--- src/rtl/ahb_bus_arbiter.sv ---
// Round-robin AHB-Lite bus arbiter with lock, burst protection and tenure limit.
// Grant updates at the edge ending a rearbitration cycle; HREADY=0 freezes all state.
module ahb_bus_arbiter #(
    parameter int NUM_MST    = 3,
    parameter int DEF_MST    = 0,
    parameter int MAX_TENURE = 16,
    parameter int IDX_W      = (NUM_MST > 1) ? $clog2(NUM_MST) : 1
) (
    input  logic               HCLK,
    input  logic               HRESETn,
    input  logic [NUM_MST-1:0] REQ,
    input  logic [NUM_MST-1:0] LOCK,
    input  logic [1:0]         HTRANS,
    input  logic               HREADY,
    output logic [NUM_MST-1:0] GRANT,
    output logic [IDX_W-1:0]   HMASTER,
    output logic               HMASTLOCK,
    output logic [IDX_W-1:0]   HMASTER_DATA
);

    typedef enum logic [1:0] {
        ST_DEFAULT = 2'd0,
        ST_OWNED   = 2'd1,
        ST_LOCKED  = 2'd2
    } state_t;

    localparam logic [1:0]         TR_IDLE   = 2'b00;
    localparam logic [1:0]         TR_NONSEQ = 2'b10;
    localparam logic [IDX_W-1:0]   DEF_IDX   = IDX_W'(DEF_MST);
    localparam logic [7:0]         MAX_TEN   = 8'(MAX_TENURE);
    localparam logic [NUM_MST-1:0] ONE_HOT0  = {{(NUM_MST-1){1'b0}}, 1'b1};

    state_t               state_q, state_d;
    logic [IDX_W-1:0]     owner_d;
    logic [IDX_W-1:0]     rr_q, rr_d;
    logic [7:0]           ten_q, ten_d;
    logic [NUM_MST-1:0]   grant_d;
    logic                 rp;
    logic                 xfer;
    logic                 own_req;
    logic                 own_lock;
    logic                 others;
    logic                 win_vld;
    logic [IDX_W-1:0]     win_idx;

    function automatic logic [IDX_W-1:0] rr_idx(input logic [IDX_W-1:0] base, input int off);
        int s;
        s = (int'(base) + off) % NUM_MST;
        return IDX_W'(s);
    endfunction

    assign rp       = HREADY && (HTRANS == TR_IDLE || HTRANS == TR_NONSEQ);
    assign xfer     = HTRANS[1];
    assign own_req  = REQ[HMASTER];
    assign own_lock = REQ[HMASTER] & LOCK[HMASTER];
    assign others   = |(REQ & ~GRANT);

    // Search starts just after the last winner, so the current owner is considered last.
    always_comb begin
        win_vld = 1'b0;
        win_idx = '0;
        for (int i = 1; i <= NUM_MST; i++) begin
            if (!win_vld && REQ[rr_idx(rr_q, i)]) begin
                win_vld = 1'b1;
                win_idx = rr_idx(rr_q, i);
            end
        end
    end

    always_comb begin
        state_d = state_q;
        owner_d = HMASTER;
        rr_d    = rr_q;
        ten_d   = ten_q;
        if (state_q != ST_DEFAULT && xfer && ten_q < MAX_TEN) begin
            ten_d = ten_q + 8'd1;
        end
        if (rp) begin
            unique case (state_q)
                ST_DEFAULT: begin
                    if (win_vld) begin
                        owner_d = win_idx;
                        rr_d    = win_idx;
                        ten_d   = 8'd0;
                        state_d = LOCK[win_idx] ? ST_LOCKED : ST_OWNED;
                    end
                end
                default: begin
                    if (state_q == ST_LOCKED && own_lock) begin
                        state_d = ST_LOCKED;
                    end else if (!own_req) begin
                        ten_d = 8'd0;
                        if (win_vld) begin
                            owner_d = win_idx;
                            rr_d    = win_idx;
                            state_d = LOCK[win_idx] ? ST_LOCKED : ST_OWNED;
                        end else begin
                            owner_d = DEF_IDX;
                            state_d = ST_DEFAULT;
                        end
                    end else if (others && ten_q >= MAX_TEN) begin
                        owner_d = win_idx;
                        rr_d    = win_idx;
                        ten_d   = 8'd0;
                        state_d = LOCK[win_idx] ? ST_LOCKED : ST_OWNED;
                    end else begin
                        state_d = own_lock ? ST_LOCKED : ST_OWNED;
                    end
                end
            endcase
        end
        grant_d = ONE_HOT0 << owner_d;
    end

    always_ff @(posedge HCLK or negedge HRESETn) begin
        if (!HRESETn) begin
            state_q      <= ST_DEFAULT;
            HMASTER      <= DEF_IDX;
            HMASTER_DATA <= DEF_IDX;
            GRANT        <= ONE_HOT0 << DEF_IDX;
            rr_q         <= DEF_IDX;
            ten_q        <= 8'd0;
        end else if (HREADY) begin
            state_q      <= state_d;
            HMASTER      <= owner_d;
            HMASTER_DATA <= HMASTER;
            GRANT        <= grant_d;
            rr_q         <= rr_d;
            ten_q        <= ten_d;
        end
    end

    assign HMASTLOCK = (state_q == ST_LOCKED);

endmodule
--- config.mk ---
export PLATFORM = ihp-sg13g2
export DESIGN_NAME = ahb_bus_arbiter
export DESIGN_NICKNAME = d
export VERILOG_FILES = /design/src/rtl/ahb_bus_arbiter.sv
export SDC_FILE = /design/constraint.sdc
export NUM_CORES = 1
export LEC_CHECK = 0
export ABC_AREA = 1
export BUFFER_PORTS_ARGS = -buffer_cell sg13g2_buf_2
export CORE_AREA = 22 22 85 88
export DETAILED_ROUTE_END_ITERATION = 10
export DIE_AREA = 0 0 107 110
export PLACE_DENSITY_LB_ADDON = 0.15
export SYNTH_ARGS = -nofsm -noshare
export SYNTH_HDL_FRONTEND = slang
export SYNTH_SLANG_ARGS = --single-unit
--- constraint.sdc ---
create_clock -name HCLK -period 1.57 [get_ports HCLK]
set_input_delay 0.157 -clock HCLK [delete_from_list [all_inputs] [get_ports HCLK]]
set_output_delay 0.157 -clock HCLK [all_outputs]
set_load 0.005 [all_outputs]
==> results of run 1 <==
path summary, 6_finish.rpt:
check	to	slack (ns)	cells past startpoint
max	GRANT[1]	0.18	10
min reg2reg	ten_q[6]	0.28	1
max reg2reg	GRANT[1]	0.18	10
min in group asynchronous	ten_q[3]	0.20	1
min	GRANT[2]	0.17	2
max in group asynchronous	HMASTER[1]	1.11	2
registers in the layout (all words and copies together), names as in the netlist:
name	cells
GRANT	3
HMASTER_DATA	2
ten_q	8
state_q	2
rr_q	2
HMASTER	2
synthesized netlist by cell type, drive strengths merged:
| cell type | number |
|---|---|
| xor2 | 1 |
| nand3 | 14 |
| mux2 | 1 |
| xnor2 | 1 |
| a21oi | 9 |
| nand4 | 1 |
| nand2b | 2 |
| o21ai | 12 |
| nand2 | 30 |
| nor4 | 1 |
| dfrbpq | 19 |
| nor2b | 8 |
| nand3b | 1 |
| nor2 | 23 |
| buf | 1 |
| inv | 27 |
| a22oi | 1 |
| nor3 | 4 |
cell families after synthesis:
logic type,count (synthesis)
AOI/OAI and AO/OA,22
xor gates and xnor gates,2
buffers and inverters,28
DFF,19
muxes,1
and+or+nand+nor,84
layout make-up:
cell class | count | area share [%]
Timing Repair Buffer | 22 | 8.386
Sequential cell | 19 | 40.74
Inverter | 27 | 7.199
Clock buffer | 5 | 1.978
Clock inverter | 1 | 0.2373
Multi-Input combinational cell | 109 | 41.46
per-layer routing:
| metal | GRT usage [%] | part of all wire (%) | vias up |
|---|---|---|---|
| Metal1 | - | - | 561 |
| Metal3 | 6.943 | 39 | 16 |
| Metal5 | 0 | 0 | - |
| Metal4 | 0 | 1.7 | 0 |
| Metal2 | 12.30 | 59 | 443 |
power breakdown:
group	internal [mW]	total, mW	switching, mW
sequential	0.884	0.970	0.0861
clock	0.0650	0.159	0.0936
combinational	0.288	0.707	0.419
critical path, delay by kind of cell (launching register included):
family	cells	cell delay [ns]
buffers and inverters	1	0.05
flip-flops	1	0.23
AND/OR/NAND/NOR	6	0.63
AO/OA/AOI/OAI	2	0.21
XOR/XNOR	1	0.14
through the flow:
step / area, sq um / std cells / worst slack [ns] / power (mW)
6_report: 2293 / 183 / 0.1805 / 1.836
5_1_grt: 2293 / 183 / 0.01186 / 1.978
4_1_cts: 2275 / 181 / 0.08923 / 1.830
3_5_place_dp: 2224 / 175 / 0.1172 / 1.671
3_3_place_gp: 2224 / 175 / 0.1144 / 1.655
2_1_floorplan: 2056 / 156 / 0.3375 / 1.452
what timing repair did:
item	4_1_cts	5_1_grt
resized for setup	0	2
endpoints found under the setup margin	0	5
setup buffers	0	2
==> out/qor.log, run 1 <==
[die] die boundary width 107 um
[sta] relative max-transition margin 89.45%
[sta] final setup fails 0
[grt] aggregate global-route resource usage 4.663%
[yosys] mapped cell area 0.002056 sq mm
[yosys] XOR/XNOR Fraction of Synth Area 1.412%
[cts] number of buffers on the longest clock path 2
[detailed_routing] post-route DRC violation count 0
[pwr] leakage power 116.5 nW
[worst_setup_path] Crit path largest cell delay 0.23 ns
[grt] initial antenna violation count 0
[yosys] main area contributors after synthesis dfrbpq_1 (45%), nand2_1 (8.5%), nor2_1 (8.1%)
[cts] total CTS buffers 5
[worst_setup_path] data required time of the critical path 1.63 ns
[yosys] number of instances in the synthesized netlist 156
[job] number of max-cap violations 0
[sta] post-route worst hold slack 0.1748 ns
[layout] Core Util, Final 56.76%
[cts] H-tree lvl count 2
[sta] final number of max-transition violations 0
[detailed_routing] average detailed-routed wire length per instance 19.99 um
[yosys] multiplexer share of the synthesized area 0.8826%
[detailed_routing] first-pass iteration count of the detailed router 4
[yosys] nets in the synthesized netlist 167
[sta] maximum operating frequency 0.7197 GHz
[worst_setup_path] crit start category register
[placed_design] final HPWL from detailed placement 2988 um
[cts] clock slew at reported path FFs 0.05 ns
[layout] area taken by multi-input logic gates 950.7 sq um
[layout] total number of nets in the final design 195
[layout] share of final-layout standard cells stronger than drive strength 1 19.67%
[cts] cell at the root of the clock tree buf_2
[worst_setup_path] worst path cell trace xnor2_1 > nand2_1 > nand3_1 > nor3_2 > nand2_2 > nand2_2 > inv_4 > o21ai_1 > nand2_2 > a21oi_1
[die] number of well taps 0
[detailed_routing] wire length on Metal3 1432 um
[yosys] post-synthesis register bit count 19
[worst_setup_path] signal arrival time at the worst endpoint 1.45 ns
[detailed_routing] post-detailed-route via-to-cell ratio 5.574
[yosys] cell taking the most area after synthesis dfrbpq_1
[sta] Slew @ Worst Pin 0.2646 ns
[yosys] Compound-Gate Fraction of Synth Area 9.795%
[yosys] post-synthesis share of cell area spent on and, or, nand and nor gates 34.16%
[detailed_routing] Post-DRT Antenna Nets 0
[yosys] Post-Syn Area per Cell 13.18 sq um
[grt] global-route wire length before repair 5925 um
[sta] Hold Vio Cnt, Final 0
[worst_setup_path] library cell contributing the largest single delay on the critical path dfrbpq_2
[cts] clock latency on the worst-skew pair 0.18 ns
[sta] final-layout setup total negative slack 0 ns
[sta] clock period minus worst slack 1.390 ns
[sta] largest clock skew in the final design 0.003484 ns
[cts] clock tree from TritonCTS built
[grt] maximum number of pins on one net before global-route repair 9
[detailed_routing] via count 1020
[detailed_routing] starting DRC count in detailed routing 71
[placed_design] Final Wtd Congestion 0.4724
[die] placement row count 17
[worst_setup_path] CP max FO 8
[cts] count of clock tree sinks 19
[layout] number of antenna repair diodes 0
[die] Std-Cell Core Area 0.004041 sq mm
[min_path] Hold Startpoint HREADY
[yosys] main combinational cell family by area after synthesis simple AND/OR/NAND/NOR gates
[die] Initial Util 50.88%
[die] area enclosed by the die boundary 0.01177 sq mm
[placed_design] number of buffers added on ports 18
[layout] fill count 242
[yosys] share of the yosys chip area belonging to registers 45.28%
[run_status] outcome complete, no violations
[die] vertical die dimension 110 um
[worst_setup_path] cell seen most often among critical-path stages nand2_2
[yosys] top-area cell type share of the netlist area 45.28%
[yosys] Yosys warning total 1
[layout] area grow syn2layout 11.56%
[layout] sequential cell area 934.4 sq um
[sta] max-fanout violation count 0
[grt] via count of the first global-routing pass 1024
[detailed_routing] total wirelength of the detailed-routed design 3659 um
[layout] most frequent cells in the layout inv_1 (24), nand2_1 (24), nor2_1 (23), buf_2 (23), dfrbpq_1 (17)
[die] # IOs 19
[worst_setup_path] sort of element at the end of the critical path register
[detailed_routing] total Metal4 wirelength after detailed routing 64 um
[min_path] path type of the worst min-delay path in -> reg
[detailed_routing] Routed Metal2 length 2162 um
[sta] unrepaired setup endpoints after global routing false
[pwr] P per Cell Area 800.4 mW/mm^2
[pwr] maximum vdd ir drop 5.260 mV
[sta] part of the cycle the worst path needs 88.50%
[worst_setup_path] launch point of the worst path rr_q[1]
[yosys] synth unique cells 22
[worst_setup_path] critical setup path kind reg -> reg
[cts] # hold bufs at CTS 0
[worst_setup_path] worst r2r src rr_q[1]
[grt] aggregate global routing overflow 0
Note: power is estimated with default switching activity, not from simulation.
==> run 2: changes to the inputs <==
--- a/config.mk
+++ b/config.mk
@@ -8,6 +8,7 @@
 export ABC_AREA = 1
 export BUFFER_PORTS_ARGS = -buffer_cell sg13g2_buf_2
 export CORE_AREA = 22 22 85 88
+export CTS_BUF_LIST = sg13g2_buf_16
 export DETAILED_ROUTE_END_ITERATION = 10
 export DIE_AREA = 0 0 107 110
 export PLACE_DENSITY_LB_ADDON = 0.15
==> out/qor.log, run 2 (same netlist as run 1, synthesis figures left out) <==
[run_status] outcome complete, no violations
[worst_setup_path] critical setup path kind reg -> reg
[die] number of well taps 0 [unchanged]
[detailed_routing] first-pass iteration count of the detailed router 4 [unchanged]
[pwr] Clk network pwr share 26.6% [+18 points]
[grt] aggregate global-route resource usage 4.852% [+0.19 points]
[worst_setup_path] crit start category register
[job] number of max-cap violations 0 [unchanged]
[placed_design] Final Wtd Congestion 0.4724 [unchanged]
[detailed_routing] Post-DRT Antenna Nets 0 [unchanged]
[grt] maximum number of pins on one net before global-route repair 9 [unchanged]
[sta] max-fanout violation count 0 [unchanged]
[die] Std-Cell Core Area 0.004041 sq mm [unchanged]
[sta] final-layout setup total negative slack 0 ns [unchanged]
[worst_setup_path] minimum setup slack among reg-to-reg paths 0.17 ns [about the same]
[cts] count of clock tree sinks 19 [unchanged]
[layout] area grow syn2layout 20.56%
[pwr] maximum vdd ir drop 5.443 mV [+3.5%]
[sta] Hold Vio Cnt, Final 0 [unchanged]
[detailed_routing] post-route DRC violation count 0 [unchanged]
[min_path] hold-critical path endpoint GRANT[2]
[detailed_routing] Routed Metal2 length 2230 um [+3.1%]
[cts] clock tree from TritonCTS built
[layout] Top Registers ten_q (8), GRANT (3)
[worst_setup_path] worst r2r src rr_q[1]
[layout] total number of nets in the final design 195 [unchanged]
[pwr] cell-internal power 1.644 mW [+33%]
[detailed_routing] starting DRC count in detailed routing 69 [-2.8%]
[sta] post-route worst hold slack 0.2495 ns [+0.07479 ns]
[sta] clock period minus worst slack 1.402 ns [+0.01294 ns]
[detailed_routing] average detailed-routed wire length per instance 20.52 um [+2.6%]
[detailed_routing] via count 1032 [+1.2%]
[die] # IOs 19 [unchanged]
[detailed_routing] total Metal4 wirelength after detailed routing 63 um [-1.6%]
[grt] global-route wire length before repair 6076 um [+2.5%]
[sta] relative max-transition margin 89.14% [-0.31 points]
[placed_design] dpl ws 0.1172 ns [unchanged]
[worst_setup_path] sort of element at the end of the critical path register
[die] area enclosed by the die boundary 0.01177 sq mm [unchanged]
[sta] Slew @ Worst Pin 0.2724 ns [+0.007736 ns]
[layout] top register by number of flip-flops ten_q
[worst_setup_path] signal arrival time at the worst endpoint 1.41 ns [-0.04 ns]
[worst_setup_path] worst reg2reg path depth 12 [+2]
[min_path] Hold Startpoint HREADY
[min_path] cell depth of the worst hold path 2 [unchanged]
[sta] part of the cycle the worst path needs 89.33% [+0.82 points]
[layout] most frequent cells in the layout inv_1 (24), nand2_1 (24), nor2_1 (22)
[worst_setup_path] data required time of the critical path 1.58 ns [-0.05 ns]
[layout] number of antenna repair diodes 0 [unchanged]
[cts] clock slew at reported path FFs 0.02 ns [-0.03 ns]
[worst_setup_path] launch point of the worst path rr_q[1]
[pwr] combinational fraction of design power 31.1% [-7.4 points]
[die] placement row count 17 [unchanged]
[placed_design] number of buffers added on ports 18 [unchanged]
[grt] initial antenna violation count 0 [unchanged]
[worst_setup_path] CP max FO 8 [unchanged]
[layout] share of final-layout standard cells stronger than drive strength 1 20.22% [+0.55 points]
[sta] largest clock skew in the final design 0.0009805 ns [-0.002504 ns]
[placed_design] final HPWL from detailed placement 2988 um [unchanged]
[pwr] net switching fraction of the power 28.83% [-3.8 points]
[sta] maximum operating frequency 0.7130 GHz [-0.92%]
[cts] cell at the root of the clock tree buf_16
[layout] max reg flops 8 [unchanged]
[worst_setup_path] end of the worst register-to-register path GRANT[2]
[sta] final setup margin 0.1675 ns [-0.01294 ns]
[detailed_routing] total wirelength of the detailed-routed design 3755 um [+2.6%]
[pwr] P per Cell Area 932.2 mW/mm^2 [+16%]
[die] die boundary width 107 um [unchanged]
[cts] number of buffers on the longest clock path 2 [unchanged]
[die] Initial Util 50.88% [unchanged]
[pwr] Net Switching 0.6662 mW [+11%]
[grt] via count of the first global-routing pass 1038 [+1.4%]
[layout] Core Util, Final 61.34% [+4.6 points]
[detailed_routing] post-detailed-route via-to-cell ratio 5.639 [+1.2%]
[cts] H-tree lvl count 2 [unchanged]
[pwr] final total power 2.310 mW [+26%]
[sta] unrepaired setup endpoints after global routing false
[pwr] share of power burned in registers 42.2% [-11 points]
[detailed_routing] wire length on Metal3 1461 um [+2.0%]
[sta] final number of max-transition violations 0 [unchanged]
[grt] aggregate global routing overflow 0 [unchanged]
[cts] total CTS buffers 5 [unchanged]
[min_path] path type of the worst min-delay path in -> reg
[die] vertical die dimension 110 um [unchanged]
[pwr] leakage power 111.1 nW [-4.6%]
[sta] final setup fails 0 [unchanged]
[cts] clock latency on the worst-skew pair 0.13 ns [-0.05 ns]
[run 2: through the flow]
stage / area, sq um / std cells
3_5_place_dp: 2224 / 175
6_report: 2478 / 183
5_1_grt: 2478 / 183
2_1_floorplan: 2056 / 156
3_3_place_gp: 2224 / 175
4_1_cts: 2457 / 181
[run 2: area by class of cell]
cell class              count  area [sq um]
fillers                   227          1562
multi-input cells         109         954.4
flip-flops and latches     19         934.4
clock buffers               5         226.8
repair buffers             22         192.3
inverters                  27         165.1
clock inverters             1         5.443
[run 2: critical path, stage by stage (launching register included)]
cell      delay, ns
dfrbpq_2       0.23
inv_4          0.04
nand2_2        0.04
inv_1          0.05
nand2_1        0.04
nand3_1        0.15
nor3_2         0.19
nand2_2        0.10
nand2_2        0.08
inv_4          0.05
o21ai_1        0.14
nand2b_1       0.12
o21ai_1        0.05
[run 2: power groups by stage]
stage / Combinational (mW) / Clock (mW) / Sequential (mW)
2_1_floorplan: 0.493 / 0 / 0.960
3_3_place_gp: 0.685 / 0 / 0.970
3_5_place_dp: 0.695 / 0 / 0.977
4_1_cts: 0.703 / 0.621 / 0.972
5_1_grt: 0.815 / 0.644 / 0.992
6_report: 0.719 / 0.616 / 0.976
[run 2: how the worst max path moves through the flow]
stage          depth (start not counted)  slack, ns        to
2_1_floorplan                         12       0.34  GRANT[2]
3_3_place_gp                          10       0.11  GRANT[1]
3_5_place_dp                          10       0.12  GRANT[2]
4_1_cts                               10       0.08  GRANT[2]
5_1_grt                               12       0.02  GRANT[2]
6_report                              12       0.17  GRANT[2]
[run 2: per-layer routing]
metal,up-vias,GRT usage [%],part of all wire (%)
Metal2,459,12.70,59
Metal3,12,7.102,39
Metal1,561,-,-
Metal5,-,0,0
Metal4,0,0.2451,1.7
[run 2: what timing repair did]
action	CTS	global route
hold buffers	0	0
setup buffers	0	2
resized for setup	0	3
setup endpoints to repair	0	5
==> run 3: changes to the inputs <==
--- a/config.mk
+++ b/config.mk
@@ -7,10 +7,11 @@
 export LEC_CHECK = 0
 export ABC_AREA = 1
 export BUFFER_PORTS_ARGS = -buffer_cell sg13g2_buf_2
-export CORE_AREA = 22 22 85 88
+export CAP_MARGIN = 10
+export CORE_MARGIN = 22
+export CORE_UTILIZATION = 30
 export CTS_BUF_LIST = sg13g2_buf_16
 export DETAILED_ROUTE_END_ITERATION = 10
-export DIE_AREA = 0 0 107 110
 export PLACE_DENSITY_LB_ADDON = 0.15
 export SYNTH_ARGS = -nofsm -noshare
 export SYNTH_HDL_FRONTEND = slang
==> out/qor.log, run 3 (same netlist as run 1, synthesis figures left out) <==
[cts] number of buffers on the longest clock path 2 [unchanged]
[detailed_routing] Post-DRT Antenna Nets 0 [unchanged]
[sta] unrepaired setup endpoints after global routing false
[sta] Hold Vio Cnt, Final 0 [unchanged]
[worst_setup_path] crit start category register
[layout] max reg flops 8 [unchanged]
[placed_design] dpl ws 0.1234 ns [+0.006212 ns]
[sta] final-layout setup total negative slack 0 ns [unchanged]
[grt] aggregate global routing overflow 0 [unchanged]
[sta] final setup margin 0.1724 ns [+0.004898 ns]
[detailed_routing] starting DRC count in detailed routing 112 [+62%]
[sta] maximum operating frequency 0.7155 GHz [+0.35%]
[detailed_routing] total wirelength of the detailed-routed design 3865 um [+2.9%]
[pwr] maximum vdd ir drop 5.263 mV [-3.3%]
[worst_setup_path] data required time of the critical path 1.57 ns [about the same]
[detailed_routing] via count 1028 [-0.39%]
[worst_setup_path] critical setup path kind reg -> reg
[sta] relative max-transition margin 90.96% [+1.8 points]
[sta] clock period minus worst slack 1.398 ns [-0.004898 ns]
[pwr] leakage power 262.9 nW [+140%]
[layout] top register by number of flip-flops ten_q
[grt] initial antenna violation count 0 [unchanged]
[worst_setup_path] signal arrival time at the worst endpoint 1.40 ns [about the same]
[layout] share of final-layout standard cells stronger than drive strength 1 20.33% [+0.11 points]
[cts] cell at the root of the clock tree buf_16
[sta] final number of max-transition violations 0 [unchanged]
[worst_setup_path] sort of element at the end of the critical path register
[die] vertical die dimension 126.8 um [+15%]
[die] number of well taps 0 [unchanged]
[layout] total number of nets in the final design 194 [-0.51%]
[cts] clock slew at reported path FFs 0.02 ns [about the same]
[placed_design] number of buffers added on ports 18 [unchanged]
[grt] Most Crowded Layer GR Metal2
[cts] total CTS buffers 5 [unchanged]
[placed_design] Final Wtd Congestion 0.4766 [+0.89%]
[layout] number of antenna repair diodes 0 [unchanged]
[sta] final setup fails 0 [unchanged]
[worst_setup_path] worst reg2reg path depth 14 [+2]
[sta] part of the cycle the worst path needs 89.02% [-0.31 points]
[grt] maximum number of pins on one net before global-route repair 9 [unchanged]
[sta] largest clock skew in the final design 0.001187 ns [+0.0002063 ns]
[layout] Top Registers ten_q (8), GRANT (3)
[die] Std-Cell Core Area 0.006554 sq mm [+62%]
[sta] max-fanout violation count 0 [unchanged]
[detailed_routing] post-detailed-route via-to-cell ratio 5.648 [+0.16%]
[die] die boundary width 126.8 um [+18%]
[run_status] outcome complete, no violations
[min_path] path type of the worst min-delay path in -> async
[pwr] P per Cell Area 930.0 mW/mm^2 [-0.23%]
[layout] most frequent cells in the layout inv_1 (24), nand2_1 (24), nor2_1 (22)
[die] placement row count 21 [+4]
[cts] count of clock tree sinks 19 [unchanged]
[job] number of max-cap violations 0 [unchanged]
[die] area enclosed by the die boundary 0.01607 sq mm [+37%]
[die] # IOs 19 [unchanged]
[grt] Metal4 track utilization from global routing 0% [-0.25 points]
[cts] clock tree from TritonCTS built
[detailed_routing] average detailed-routed wire length per instance 21.24 um [+3.5%]
[sta] Slew @ Worst Pin 0.2266 ns [-0.04579 ns]
[detailed_routing] post-route DRC violation count 0 [unchanged]
[cts] H-tree lvl count 2 [unchanged]
[worst_setup_path] CP max FO 5 [-3]
[grt] via count of the first global-routing pass 1038 [unchanged]
[detailed_routing] first-pass iteration count of the detailed router 4 [unchanged]
[grt] Global Route Metal2 Usage 9.555% [-3.1 points]
[placed_design] final HPWL from detailed placement 3242 um [+8.5%]
[grt] global-route wire length before repair 6343 um [+4.4%]
[cts] clock latency on the worst-skew pair 0.13 ns [about the same]
[die] Initial Util 31.37% [-20 points]
[layout] area grow syn2layout 20.21%
[grt] Metal3 track demand over resource in global routing 5.410% [-1.7 points]
[grt] aggregate global-route resource usage 3.609% [-1.2 points]
[run 3: changes by cell type in the layout (fill, tap and decap cells not counted)]
cell	before	now
buf_1	4	3
[run 3: cell type report]
cell class,count,area (sq um)
repair buffers,21,185.1
clock buffers,5,226.8
flip-flops and latches,19,934.4
clock inverters,1,5.443
fillers,446,4082
inverters,27,165.1
multi-input cells,109,954.4
[run 3: report_power, final]
part	total, mW	internal, mW	switching [mW]
sequential	0.976	0.890	0.0859
clock	0.621	0.465	0.156
combinational	0.702	0.284	0.418
total	2.30	1.64	0.660
[run 3: final timing paths]
check	slack, ns	endpoint	start
max	0.17	GRANT[2]	rr_q[0]
min	0.23	ten_q[1]	HRESETn
max reg2reg	0.17	GRANT[2]	rr_q[0]
min reg2reg	0.27	ten_q[7]	ten_q[7]
max in group asynchronous	1.05	rr_q[1]	HRESETn
min in group HCLK	0.23	GRANT[2]	HREADY
[run 3: critical path: stages (launching register included)]
cell,delay (ns)
dfrbpq_2,0.22
inv_2,0.06
nand2_2,0.05
nor2_1,0.04
nor2_1,0.06
nand2_1,0.10
nor2_1,0.10
nand2_1,0.06
nor2_1,0.10
nor2_1,0.08
nor2_1,0.10
a21oi_1,0.09
nor2_2,0.10
nand2b_1,0.07
o21ai_1,0.04
[run 3: metal layers]
| layer | routed length (um) | share of wire, % | vias up |
|---|---|---|---|
| Metal1 | - | - | 565 |
| Metal2 | 2194 | 57 | 448 |
| Metal3 | 1619 | 42 | 15 |
| Metal4 | 51 | 1.3 | 0 |
| Metal5 | 0 | 0 | - |
[run 3: what timing repair did]
action / CTS / global route
endpoints found under the setup margin: 0 / 5
setup buffers: 0 / 0
resized for setup: 0 / 3
hold buffers: 0 / 0
endpoints found under the hold margin: 0 / 0
[run 3: stage by stage]
step / hold WS (ns) / instance area [sq um] / std cells / util (%) / power (mW)
6_report: 0.2294 / 2471 / 182 / 37.71 / 2.298
4_1_cts: 0.2271 / 2464 / 182 / 37.60 / 2.310
2_1_floorplan: 0.2540 / 2056 / 156 / - / 1.452
3_5_place_dp: 0.2677 / 2232 / 176 / 34.05 / 1.682
3_3_place_gp: 0.2673 / 2232 / 176 / 34.05 / 1.679
5_1_grt: 0.2305 / 2471 / 182 / 37.71 / 2.442
